### config.mk
export PLATFORM = ihp-sg13g2
export DESIGN_NAME = cpu_sequencer
export DESIGN_NICKNAME = d
export VERILOG_FILES = /design/src/rtl/cpu_sequencer.sv
export SDC_FILE = /design/constraint.sdc
export NUM_CORES = 1
export LEC_CHECK = 0
export ABC_AREA = 0
export BUFFER_PORTS_ARGS = -buffer_cell sg13g2_buf_2
export CELL_PAD_IN_SITES_DETAIL_PLACEMENT = 1
export CELL_PAD_IN_SITES_GLOBAL_PLACEMENT = 2
export CORE_MARGIN = 18
export CORE_UTILIZATION = 37
export DETAILED_ROUTE_END_ITERATION = 12
export GPL_TIMING_DRIVEN = 0
export PLACE_DENSITY_LB_ADDON = 0.1
export SLEW_MARGIN = 20
export SYNTH_ARGS = -nofsm -noshare
export SYNTH_HDL_FRONTEND = slang
export SYNTH_SLANG_ARGS = --single-unit
### constraint.sdc
create_clock -name clk -period 1.95 [get_ports clk]
set_input_delay 0.4875 -clock clk [delete_from_list [all_inputs] [get_ports clk]]
set_output_delay 0.4875 -clock clk [all_outputs]
set_load 0.01 [all_outputs]
### src/rtl/cpu_sequencer.sv
// ---------------------------------------------------------------------------
// cpu_sequencer
//   Multi-cycle control FSM for a simple CPU. Each instruction goes through
//   FETCH, DECODE, EXECUTE, an optional MEM phase and WRITEBACK. The FSM then
//   advances or redirects the PC. Opcode 0 halts the machine. A watchdog moves
//   the FSM to a sticky ERROR state when a memory handshake stalls. A
//   free-running counter records how many instructions have retired.
//
// Parameters
//   TIMEOUT  max cycles spent waiting for imem_ack / dmem_ack (>= 2)
//   CNT_W    width of the retired-instruction counter
//
// Ports
//   clk, reset_n   rising-edge clock, asynchronous active-low reset
//   start          leave IDLE and begin fetching
//   imem_ack       instruction word valid this cycle (used in FETCH only)
//   opcode         instruction[31:26], sampled in DECODE
//   dmem_ack       data access complete (used in MEM only)
//   branch_taken   jump condition, sampled in EXECUTE
//   imem_req       instruction fetch request (level)
//   ir_load        load instruction register (pulse)
//   dmem_req       data memory request (level)
//   dmem_we        data memory write qualifier for dmem_req
//   reg_write_en   register file write strobe (pulse)
//   pc_inc         PC <= PC + 4 (pulse)
//   pc_load        PC <= jump target (pulse)
//   busy           FSM is sequencing an instruction
//   halted         HALT reached (sticky until reset)
//   error          handshake timeout (sticky until reset)
//   retired        completed instruction count, wraps modulo 2^CNT_W
//
// Every output is a flop loaded from the next-state decode. No path runs
// combinationally from an input to an output.
// ---------------------------------------------------------------------------
module cpu_sequencer #(
  parameter int TIMEOUT = 16,
  parameter int CNT_W   = 32
) (
  input  logic             clk,
  input  logic             reset_n,
  input  logic             start,
  input  logic             imem_ack,
  input  logic [5:0]       opcode,
  input  logic             dmem_ack,
  input  logic             branch_taken,
  output logic             imem_req,
  output logic             ir_load,
  output logic             dmem_req,
  output logic             dmem_we,
  output logic             reg_write_en,
  output logic             pc_inc,
  output logic             pc_load,
  output logic             busy,
  output logic             halted,
  output logic             error,
  output logic [CNT_W-1:0] retired
);

  localparam int TO_W = $clog2(TIMEOUT);

  typedef enum logic [2:0] {
    S_IDLE, S_FETCH, S_DECODE, S_EXECUTE, S_MEM, S_WB, S_HALT, S_ERROR
  } state_t;

  typedef enum logic [1:0] {C_ALU, C_LOAD, C_STORE, C_JUMP} iclass_t;

  state_t          state, state_d;
  iclass_t         iclass;
  logic [TO_W-1:0] wait_cnt;
  logic            wait_limit;
  logic            ir_load_d, pc_inc_d, pc_load_d, retire_d;

  // Opcode 0 also lands in C_ALU here. DECODE diverts it to HALT before
  // the class is ever used.
  function automatic iclass_t classify(input logic [5:0] op);
    if (op <= 6'd23)                      return C_ALU;
    else if (op == 6'd24 || op == 6'd26)  return C_LOAD;
    else if (op == 6'd25 || op == 6'd27)  return C_STORE;
    else                                  return C_JUMP;
  endfunction

  // The limit is reached on the TIMEOUT-th waiting cycle. An ack in that
  // same cycle still completes the handshake.
  assign wait_limit = (wait_cnt == TO_W'(TIMEOUT - 1));

  // NOTE: every signal written here gets a default first, so no path can
  // leave it unassigned and infer a latch.
  always_comb begin
    state_d   = state;
    ir_load_d = 1'b0;
    pc_inc_d  = 1'b0;
    pc_load_d = 1'b0;
    retire_d  = 1'b0;
    case (state)
      S_IDLE:   if (start) state_d = S_FETCH;
      S_FETCH: begin
        if (imem_ack) begin
          state_d   = S_DECODE;
          ir_load_d = 1'b1;
        end else if (wait_limit) begin
          state_d = S_ERROR;
        end
      end
      S_DECODE: state_d = (opcode == 6'd0) ? S_HALT : S_EXECUTE;
      S_EXECUTE: begin
        case (iclass)
          C_ALU:          state_d = S_WB;
          C_LOAD, C_STORE: state_d = S_MEM;
          default: begin
            state_d   = S_FETCH;
            retire_d  = 1'b1;
            pc_load_d = branch_taken;
            pc_inc_d  = ~branch_taken;
          end
        endcase
      end
      S_MEM: begin
        if (dmem_ack) begin
          if (iclass == C_STORE) begin
            state_d  = S_FETCH;
            pc_inc_d = 1'b1;
            retire_d = 1'b1;
          end else begin
            state_d = S_WB;
          end
        end else if (wait_limit) begin
          state_d = S_ERROR;
        end
      end
      S_WB: begin
        state_d  = S_FETCH;
        retire_d = 1'b1;
      end
      S_HALT, S_ERROR: state_d = state;
      default:         state_d = S_IDLE;
    endcase
  end

  // NOTE: sequential state uses non-blocking assignments only. All flops
  // then update together from values sampled before the edge.
  always_ff @(posedge clk or negedge reset_n) begin
    if (!reset_n) begin
      state        <= S_IDLE;
      iclass       <= C_ALU;
      wait_cnt     <= '0;
      imem_req     <= 1'b0;
      ir_load      <= 1'b0;
      dmem_req     <= 1'b0;
      dmem_we      <= 1'b0;
      reg_write_en <= 1'b0;
      pc_inc       <= 1'b0;
      pc_load      <= 1'b0;
      busy         <= 1'b0;
      halted       <= 1'b0;
      error        <= 1'b0;
      retired      <= '0;
    end else begin
      state <= state_d;
      if (state == S_DECODE) iclass <= classify(opcode);

      // Restart the watchdog on every entry into a handshake state.
      if ((state_d == S_FETCH || state_d == S_MEM) && state_d != state)
        wait_cnt <= '0;
      else if (state == S_FETCH || state == S_MEM)
        wait_cnt <= wait_cnt + TO_W'(1);

      imem_req     <= (state_d == S_FETCH);
      ir_load      <= ir_load_d;
      dmem_req     <= (state_d == S_MEM);
      dmem_we      <= (state_d == S_MEM) && (iclass == C_STORE);
      reg_write_en <= (state_d == S_WB);
      pc_inc       <= pc_inc_d || (state_d == S_WB);
      pc_load      <= pc_load_d;
      busy         <= (state_d == S_FETCH) || (state_d == S_DECODE) ||
                      (state_d == S_EXECUTE) || (state_d == S_MEM) ||
                      (state_d == S_WB);
      halted       <= (state_d == S_HALT);
      error        <= (state_d == S_ERROR);
      if (retire_d) retired <= retired + CNT_W'(1);
    end
  end

endmodule

==> results of run 1 <==
## kinds of logic (layout without fill, tap and decap cells)
family | Yosys count | after routing
XOR/XNOR | 37 | 37
buffers and inverters | 22 | 103
AND/OR/NAND/NOR | 99 | 99
flip-flops | 51 | 51
AO/OA/AOI/OAI | 21 | 21
## synth_stat cells (3+ instances only)
| cell | instances | share of area [%] |
|---|---|---|
| a21o_1 | 5 | 1.5 |
| a21oi_1 | 6 | 1.2 |
| and2_1 | 7 | 1.5 |
| and3_1 | 6 | 1.7 |
| and4_1 | 3 | 1.0 |
| buf_1 | 3 | 0.50 |
| dfrbpq_1 | 51 | 57 |
| inv_1 | 16 | 2.0 |
| nand2_1 | 17 | 2.8 |
| nand2b_1 | 5 | 1.0 |
| nand3_1 | 8 | 1.7 |
| nand4_1 | 9 | 2.2 |
| nor2_1 | 14 | 2.3 |
| nor3_1 | 15 | 3.1 |
| nor4_1 | 5 | 1.2 |
| o21ai_1 | 7 | 1.5 |
| xnor2_1 | 26 | 8.6 |
| xor2_1 | 11 | 3.7 |
## worst register-to-register path, stage delays in order, from the launching register on
cell      delay, ps
dfrbpq_1        190
buf_8            80
buf_1           150
nand2b_2        130
nor3_2          180
a21o_2          130
nand4_1         270
nor4_1          240
xor2_1          150
## path summary, 6_finish.rpt
path,startpoint,to,slack [ps],cells past startpoint
worst max-delay path,state[0],retired[13],310,8
worst min-delay path,retired[31],retired[31],290,1
worst max register to register,state[0],retired[13],310,8
worst min register to register,retired[31],retired[31],290,1
max in group asynchronous,reset_n,dmem_req,910,4
min in group asynchronous,reset_n,state[1],730,3
## through the flow
step	instances	cell area (sq um)	setup slack (ps)	utilization, %
2_1_floorplan	230	4360	427	-
3_3_place_gp	283	4840	136	42.4
3_5_place_dp	297	4950	118	43.3
4_1_cts	311	5100	274	44.7
5_1_grt	311	5100	113	44.7
6_report	311	5100	310	44.7
## sequential cells by signal (all words and copies together) (netlist names)
signal / cells
halted: 1
reg_write_en: 1
error: 1
pc_load: 1
retired: 32
wait_cnt: 4
iclass: 2
pc_inc: 1
imem_req: 1
dmem_we: 1
ir_load: 1
busy: 1
dmem_req: 1
state: 3
## area by class of cell
class                   count  area (sq um)  share of cell area [%]
clock inverters             5          27.2                   0.533
flip-flops and latches     51          2500                    49.0
clock buffers               9           131                    2.56
multi-input cells         157          1710                    33.5
inverters                  16          87.1                    1.71
plain buffers               6          68.9                    1.35
repair buffers             67           582                    11.4
## where the power goes
| group | internal, uW | switching [uW] | total, uW |
|---|---|---|---|
| Clock | 178 | 226 | 404 |
| Sequential | 1670 | 84.7 | 1750 |
| Combinational | 305 | 393 | 698 |
| Total | 2150 | 704 | 2850 |
## layer usage
layer,vias to the layer above,routed length [um]
Metal1,979,-
Metal2,780,4450
Metal3,4,3510
Metal4,0,12
Metal5,-,0
==> results.py, run 1 <==
metrics = {
    "synthesis": {
        "avgSynthCellArea_sq_um": 19.0,
        "muxShareOfSynthArea_pct": 0,
        "yosysWarnings": 1,
        "syn-cell-area_sq_mm": 0.00436,
        "syn_nets": 242,
        "ys_seq_area_share_pct": 57.3,
        "synthSimpleGateAreaFrac_pct": 21.9,
        "synth_seq_cells": 51,
        "syn_inst": 230,
        "synth_flop_cell": "dfrbpq_1",
        "synth_compound_area_share_pct": 4.99,
        "synth-xor-area-share_pct": 12.3,
        "synth_comb_area_leader": "simple AND/OR/NAND/NOR gates",
        "post_synth_num_cell_types": 31,
    },
    "setup_path": {
        "arrival_ps": 1750,
        "start_kind": "register",
        "path_buf_inv": 2,
        "critPathTopFamily": "simple AND/OR/NAND/NOR gates",
        "worst-path-max-fanout": 8,
        "slowest_delay_ps": 270,
        "cp-end-kind": "register",
        "critPathRequiredTime_ps": 2060,
        "path_cells": "buf_8, buf_1, nand2b_2, nor3_2, a21o_2, nand4_1, nor4_1, xor2_1",
        "slowest_stage": "nand4_1",
        "crit_type": "reg -> reg",
    },
    "global_route": {
        "grt_pass1_vias": 2041,
        "grt_usage_pct": 5.53,
        "busiest_layer": "Metal2",
        "use_metal2_pct": 14.1,
        "grt.overflow.total": 0,
        "grt_pass1_wl_mm": 13.0,
        "use_metal4_pct": 0,
        "grt_max_degree": 9,
        "antenna_found_initial": 0,
        "metal3_usage_pct": 8.72,
    },
    "layout": {
        "fin_nets": 320,
        "antenna_cells": 0,
        "fill_cells": 792,
        "mostFrequentLayoutCell": "buf_2",
        "final_cell_mix": "buf_2 (54), dfrbpq_1 (51), xnor2_1 (26)",
        "drive_above_1_share_pct": 22.5,
        "area_growth_syn_to_layout_pct": 17.0,
    },
    "routing": {
        "dr.pass1.iters": 4,
        "drt-wirelength-per-cell_um": 25.6,
        "remaining_drc_errors": 0,
        "ant_nets": 0,
        "viasPerCell": 5.67,
        "drt_iter0_drc": 37,
        "vias": 1763,
        "wirelength_mm": 7.97,
    },
    "floorplan": {
        "core_region_area_sq_mm": 0.0114,
        "die_area_sq_mm": 0.0209,
        "taps": 0,
        "die_y_um": 145,
        "ioPinCount": 54,
        "rows": 28,
        "initial_core_util_pct": 38.2,
        "die_x_um": 145,
    },
    "clock_tree": {
        "cts.sinks": 51,
        "cts_tree": "done",
        "cts-buffers-inserted": 9,
        "h-tree-depth": 3,
        "cts_resized": 0,
        "path_clk_slew_ps": 50,
        "cts-root-buf": "buf_4",
        "ctsLongestPathBuffers": 2,
        "ctsHoldBuffers": 0,
        "cts_setup_buffers": 0,
        "insertion_delay_ps": 240,
    },
    "timing": {
        "setup_viol": 0,
        "layout_min_cycle_time_ps": 1640,
        "finalHoldViolCount": 0,
        "fin_hold_ws_ps": 286,
        "period_share_pct": 84.1,
        "maxClockFrequency_ghz": 0.610,
        "finClkSkew_ps": 5.45,
        "slew_viol_final": 0,
        "rsz0062_at_grt": "no",
        "worst_pin_slew_ps": 364,
        "relSlewSlack_pct": 85.5,
        "drv_fanout": 0,
        "tns_ps": 0,
    },
    "power_and_ir_drop": {
        "max-vdd-ir-drop_v": 0.00604,
        "total_power_uw": 2850,
        "p_leak_uw": 0.389,
        "power.density_mw_per_mm2": 559,
    },
    "status": {
        "outcome": "finished, final reports clean",
    },
    "run": {
        "cap_viol_max_count": 0,
    },
    "placed_design": {
        "io_buffers": 53,
        "post-dp-hpwl_mm": 6.32,
        "place.gp.congestion": 0.496,
    },
    "worst_hold_path": {
        "hold_path_class": "reg -> reg",
    },
}
No activity file was read; power rests on OpenSTA's default activity.
==> run 2, diff against run 1 <==
- CORE_UTILIZATION: 37 -> 33
- clock period: 1.95 -> 1.38 ns (I/O delays scaled with it)
==> results.py, run 2 (synthesis gave the netlist of run 1 again) <==
metrics = {
    "global_route": {
        "antenna_found_initial": 0,
        "grt.overflow.total": 0,
        "grt_usage_pct": 5.34,
        "grt_pass1_wl_mm": 13.5,
        "grt_pass1_vias": 1989,
        "grt_max_degree": 9,
    },
    "setup_path": {
        "critPathRequiredTime_ps": 1490,
        "r2r_slack_ps": 40,
        "path_buf_inv": 1,
        "worst-path-max-fanout": 8,
        "r2r-end": "retired[31]",
        "critPathCapture": "retired[31]",
        "path_depth": 7,
        "crit_path_frequent_cell": "a21oi_2",
        "crit_start": "iclass[1]",
        "r2r_cells": 7,
        "path_cells": "nand3b_1, a21oi_2, a21oi_2, or4_1, buf_8, nor4_2, xor2_1",
        "critPathTopFamily": "simple AND/OR/NAND/NOR gates",
        "arrival_ps": 1440,
        "crit_type": "reg -> reg",
        "start_kind": "register",
        "slowest_stage": "dfrbpq_1",
        "slowest_delay_ps": 230,
        "cp-end-kind": "register",
        "timing.rr.start": "iclass[1]",
    },
    "layout": {
        "largest-register": "retired",
        "fill_cells": 913,
        "antenna_cells": 0,
        "area_growth_syn_to_layout_pct": 27.3,
        "final_util_pct": 42.7,
        "largestRegisters": "retired: 32 flops, wait_cnt: 4 flops, state: 3 flops",
        "drive_above_1_share_pct": 31.7,
        "fin_nets": 353,
        "largest_reg_flops": 32,
        "final_cell_mix": "buf_2 (56), buf_1 (41), dfrbpq_1 (38)",
        "mostFrequentLayoutCell": "buf_2",
    },
    "timing": {
        "period_share_pct": 96.8,
        "finalHoldViolCount": 0,
        "relSlewSlack_pct": 87.9,
        "slew_viol_final": 0,
        "setup_viol": 0,
        "drv_fanout": 0,
        "worst_pin_slew_ps": 304,
        "rsz0062_at_grt": "yes",
        "layout_min_cycle_time_ps": 1340,
        "maxClockFrequency_ghz": 0.749,
        "finClkSkew_ps": 6.28,
        "tns_ps": 0,
    },
    "worst_hold_path": {
        "hold_path_class": "reg -> reg",
    },
    "clock_tree": {
        "cts-root-buf": "buf_4",
        "cts.sinks": 51,
        "ctsLongestPathBuffers": 2,
        "h-tree-depth": 3,
        "cts_tree": "done",
        "cts-buffers-inserted": 9,
        "ctsHoldBuffers": 0,
        "path_clk_slew_ps": 50,
        "insertion_delay_ps": 230,
    },
    "run": {
        "cap_viol_max_count": 0,
    },
    "floorplan": {
        "initial_core_util_pct": 33.5,
        "ioPinCount": 54,
        "die_area_sq_mm": 0.0228,
        "taps": 0,
        "die_x_um": 151,
        "core_region_area_sq_mm": 0.0130,
        "rows": 30,
        "die_y_um": 151,
    },
    "placed_design": {
        "place.gp.congestion": 0.470,
        "post-dp-hpwl_mm": 6.37,
        "io_buffers": 53,
    },
    "routing": {
        "wl_metal2_mm": 5.12,
        "vias": 1893,
        "route.metal3.wl_mm": 3.55,
        "remaining_drc_errors": 0,
        "route.metal4.wl_um": 110,
        "drt-wirelength-per-cell_um": 25.5,
        "dr.max_layer_used": "Metal4",
        "viasPerCell": 5.50,
        "wirelength_mm": 8.78,
        "drt_iter0_drc": 65,
        "ant_nets": 0,
        "dr.pass1.iters": 4,
    },
    "power_and_ir_drop": {
        "power_switching_uw": 1080,
        "power.density_mw_per_mm2": 777,
        "seqPwrFrac_pct": 57.9,
        "pwr-share-clk_pct": 13.2,
        "p_leak_uw": 0.463,
        "cellInternalPower_uw": 3240,
        "swShare_pct": 24.9,
        "power_frac_comb_pct": 28.9,
        "max-vdd-ir-drop_v": 0.00989,
    },
    "status": {
        "outcome": "finished, final reports clean",
    },
}
run 2: worst min-delay path by stage:
| stage | depth (start not counted) | startpoint | slack (ps) | endpoint |
|---|---|---|---|---|
| 5_1_grt | 2 | branch_taken | 250 | pc_load |
| 2_1_floorplan | 1 | retired[31] | 280 | retired[31] |
| 3_3_place_gp | 1 | retired[31] | 270 | retired[31] |
| 3_5_place_dp | 1 | retired[31] | 270 | retired[31] |
| 6_report | 1 | retired[31] | 280 | retired[31] |
| 4_1_cts | 2 | branch_taken | 270 | pc_load |
run 2: cell type report:
type | count | area (sq um) | area share [%]
Sequential cell | 51 | 2520 | 45.4
Multi-Input combinational cell | 157 | 1800 | 32.4
Timing Repair Buffer | 102 | 942 | 16.9
Clock buffer | 9 | 131 | 2.35
Inverter | 16 | 87.1 | 1.57
Buffer | 4 | 49.0 | 0.882
Clock inverter | 5 | 27.2 | 0.490
run 2: timing repair:
action | 4_1_cts | 5_1_grt
setup buffers | 13 | 22
endpoints found under the setup margin | 42 | 29
resized for setup | 20 | 27
pin swaps | 7 | 10
run 2: worst reg2reg max path: cells and delay by family (launching register included):
kind,cells,stage delay [ps]
xor+xnor,1,130
simple gates,3,520
flops,1,230
compound gates,2,230
buf+inv,1,100
run 2: layer usage:
layer	up-vias	track usage, %
Metal1	1045	-
Metal2	831	14.5
Metal3	17	7.61
Metal4	0	0
Metal5	-	0
run 2: through the flow:
step	total power (uW)	hold WS (ps)	area (sq um)	instances	worst slack, ps
floorplan	3130	281	4360	230	-0.334
global placement	3460	266	4840	283	-263
detailed placement	3500	266	4950	297	-327
CTS	4210	272	5300	323	0.118
global route	4560	251	5560	344	-65.6
finish	4320	279	5560	344	44.0
run 2: power groups by stage:
stage | Combinational, uW | Clock, uW | Sequential, uW
floorplan | 614 | 0 | 2520
global placement | 939 | 0 | 2520
detailed placement | 991 | 0 | 2510
CTS | 1110 | 607 | 2490
global route | 1380 | 660 | 2520
finish | 1250 | 571 | 2500
==> run 3, diff against run 2 <==
- PLACE_DENSITY: not set -> 0.81
- PLACE_DENSITY_LB_ADDON: 0.1 -> not set
- SLEW_MARGIN: 20 -> not set
==> results.py, run 3 (synthesis gave the netlist of run 1 again) <==
metrics = {
    "layout": {
        "drive_above_1_share_pct": 32.5,
        "antenna_cells": 0,
        "largest-register": "retired",
        "final_cell_mix": "buf_2 (61), buf_1 (51), dfrbpq_1 (41)",
        "fill_cells": 917,
        "final_util_pct": 43.7,
        "area_growth_syn_to_layout_pct": 30.1,
        "largest_reg_flops": 32,
        "fin_nets": 366,
        "mostFrequentLayoutCell": "buf_2",
        "largestRegisters": "retired: 32 flops, wait_cnt: 4 flops, state: 3 flops",
    },
    "routing": {
        "route.metal3.wl_mm": 3.59,
        "dr.pass1.iters": 4,
        "remaining_drc_errors": 0,
        "drt-wirelength-per-cell_um": 25.9,
        "wirelength_mm": 9.26,
        "vias": 1935,
        "wl_metal2_mm": 5.63,
        "ant_nets": 0,
        "viasPerCell": 5.42,
        "drt_iter0_drc": 74,
        "route.metal4.wl_um": 48,
    },
    "clock_tree": {
        "ctsHoldBuffers": 0,
        "cts_tree": "done",
        "cts-root-buf": "buf_4",
        "path_clk_slew_ps": 50,
        "cts.sinks": 51,
        "insertion_delay_ps": 230,
        "ctsLongestPathBuffers": 2,
        "cts-buffers-inserted": 9,
        "h-tree-depth": 3,
    },
    "status": {
        "violations": "negative setup slack",
        "outcome": "complete, but fails checks",
    },
    "timing": {
        "slew_viol_final": 0,
        "tns_ps": -6.17,
        "fin_hold_ws_ps": 280,
        "finClkSkew_ps": 4.38,
        "finalHoldViolCount": 0,
        "relSlewSlack_pct": 88.6,
        "layout_min_cycle_time_ps": 1380,
        "period_share_pct": 100,
        "rsz0062_at_grt": "yes",
        "fin_ws_ps": -3.10,
        "drv_fanout": 0,
        "setup_viol": 2,
        "maxClockFrequency_ghz": 0.723,
        "worst_pin_slew_ps": 287,
    },
    "power_and_ir_drop": {
        "power.density_mw_per_mm2": 772,
        "p_leak_uw": 0.453,
        "max-vdd-ir-drop_v": 0.00721,
    },
    "global_route": {
        "antenna_found_initial": 0,
        "grt.overflow.total": 0,
        "grt_max_degree": 9,
        "grt_usage_pct": 5.52,
        "grt_pass1_wl_mm": 14.0,
        "grt_pass1_vias": 2106,
    },
    "setup_path": {
        "start_kind": "register",
        "crit_type": "reg -> reg",
        "worst-path-max-fanout": 6,
        "cp-end-kind": "register",
        "critPathRequiredTime_ps": 1480,
        "arrival_ps": 1490,
    },
    "floorplan": {
        "ioPinCount": 54,
        "die_y_um": 151,
        "rows": 30,
        "initial_core_util_pct": 33.5,
        "die_area_sq_mm": 0.0228,
        "taps": 0,
        "die_x_um": 151,
        "core_region_area_sq_mm": 0.0130,
    },
    "placed_design": {
        "post-dp-hpwl_mm": 6.45,
        "place.gp.congestion": 0.494,
        "pre_cts_ws_ps": -304,
        "io_buffers": 53,
    },
    "run": {
        "cap_viol_max_count": 0,
    },
    "worst_hold_path": {
        "hold_path_class": "reg -> reg",
    },
}
-- run 3: cell count changes in the layout (fill, tap and decap cells not counted), sizes merged --
cell,previous run,this run
buf,115,128
-- run 3: power by group --
part	internal, uW	switching, uW	total [uW]
Sequential	2370	127	2490
Clock	251	322	574
Combinational	635	682	1320
-- run 3: worst paths after layout --
check                                 start           to  slack [ps]  cells past startpoint
min in group asynchronous           reset_n     state[1]         470                      2
max in group asynchronous           reset_n     imem_req         470                      4
worst min-delay path            retired[31]  retired[31]         280                      1
worst min register to register  retired[31]  retired[31]         280                      1
worst max register to register     state[2]  retired[29]          -3                     10
worst max-delay path               state[2]  retired[29]          -3                     10
-- run 3: through the flow --
step                cells  power, uW  instance area (sq um)
floorplan             230       3130                   4360
global placement      283       3440                   4840
detailed placement    296       3510                   4940
CTS                   330       4230                   5340
global route          357       4630                   5680
finish                357       4380                   5680
-- run 3: worst max-delay path, cell delays in order (launching register included) --
cell	delay [ps]
dfrbpq_2	200
buf_8	80
nand2b_2	110
nor3_2	120
buf_2	110
a21oi_2	50
or4_1	200
buf_8	90
buf_1	70
nor3_2	100
xor2_1	130
-- run 3: repair_timing --
item,CTS,global route
pin swaps,7,20
setup buffers,20,32
gates resized for setup,22,31
endpoints found under the setup margin,42,39
endpoints found under the hold margin,0,0
-- run 3: per-layer routing --
layer | part of all wire, % | vias up | GRT usage, %
Metal5 | 0 | - | 0
Metal4 | 0.52 | 0 | 0
Metal1 | - | 1082 | -
Metal2 | 61 | 844 | 14.6
Metal3 | 39 | 9 | 8.24
-- run 3: layout make-up --
type,count,area [sq um],share of cell area (%)
Clock buffer,9,131,2.30
Clock inverter,5,27.2,0.479
Multi-Input combinational cell,157,1840,32.4
Sequential cell,51,2520,44.3
Timing Repair Buffer,116,1040,18.3
Buffer,3,41.7,0.735
Inverter,16,87.1,1.53
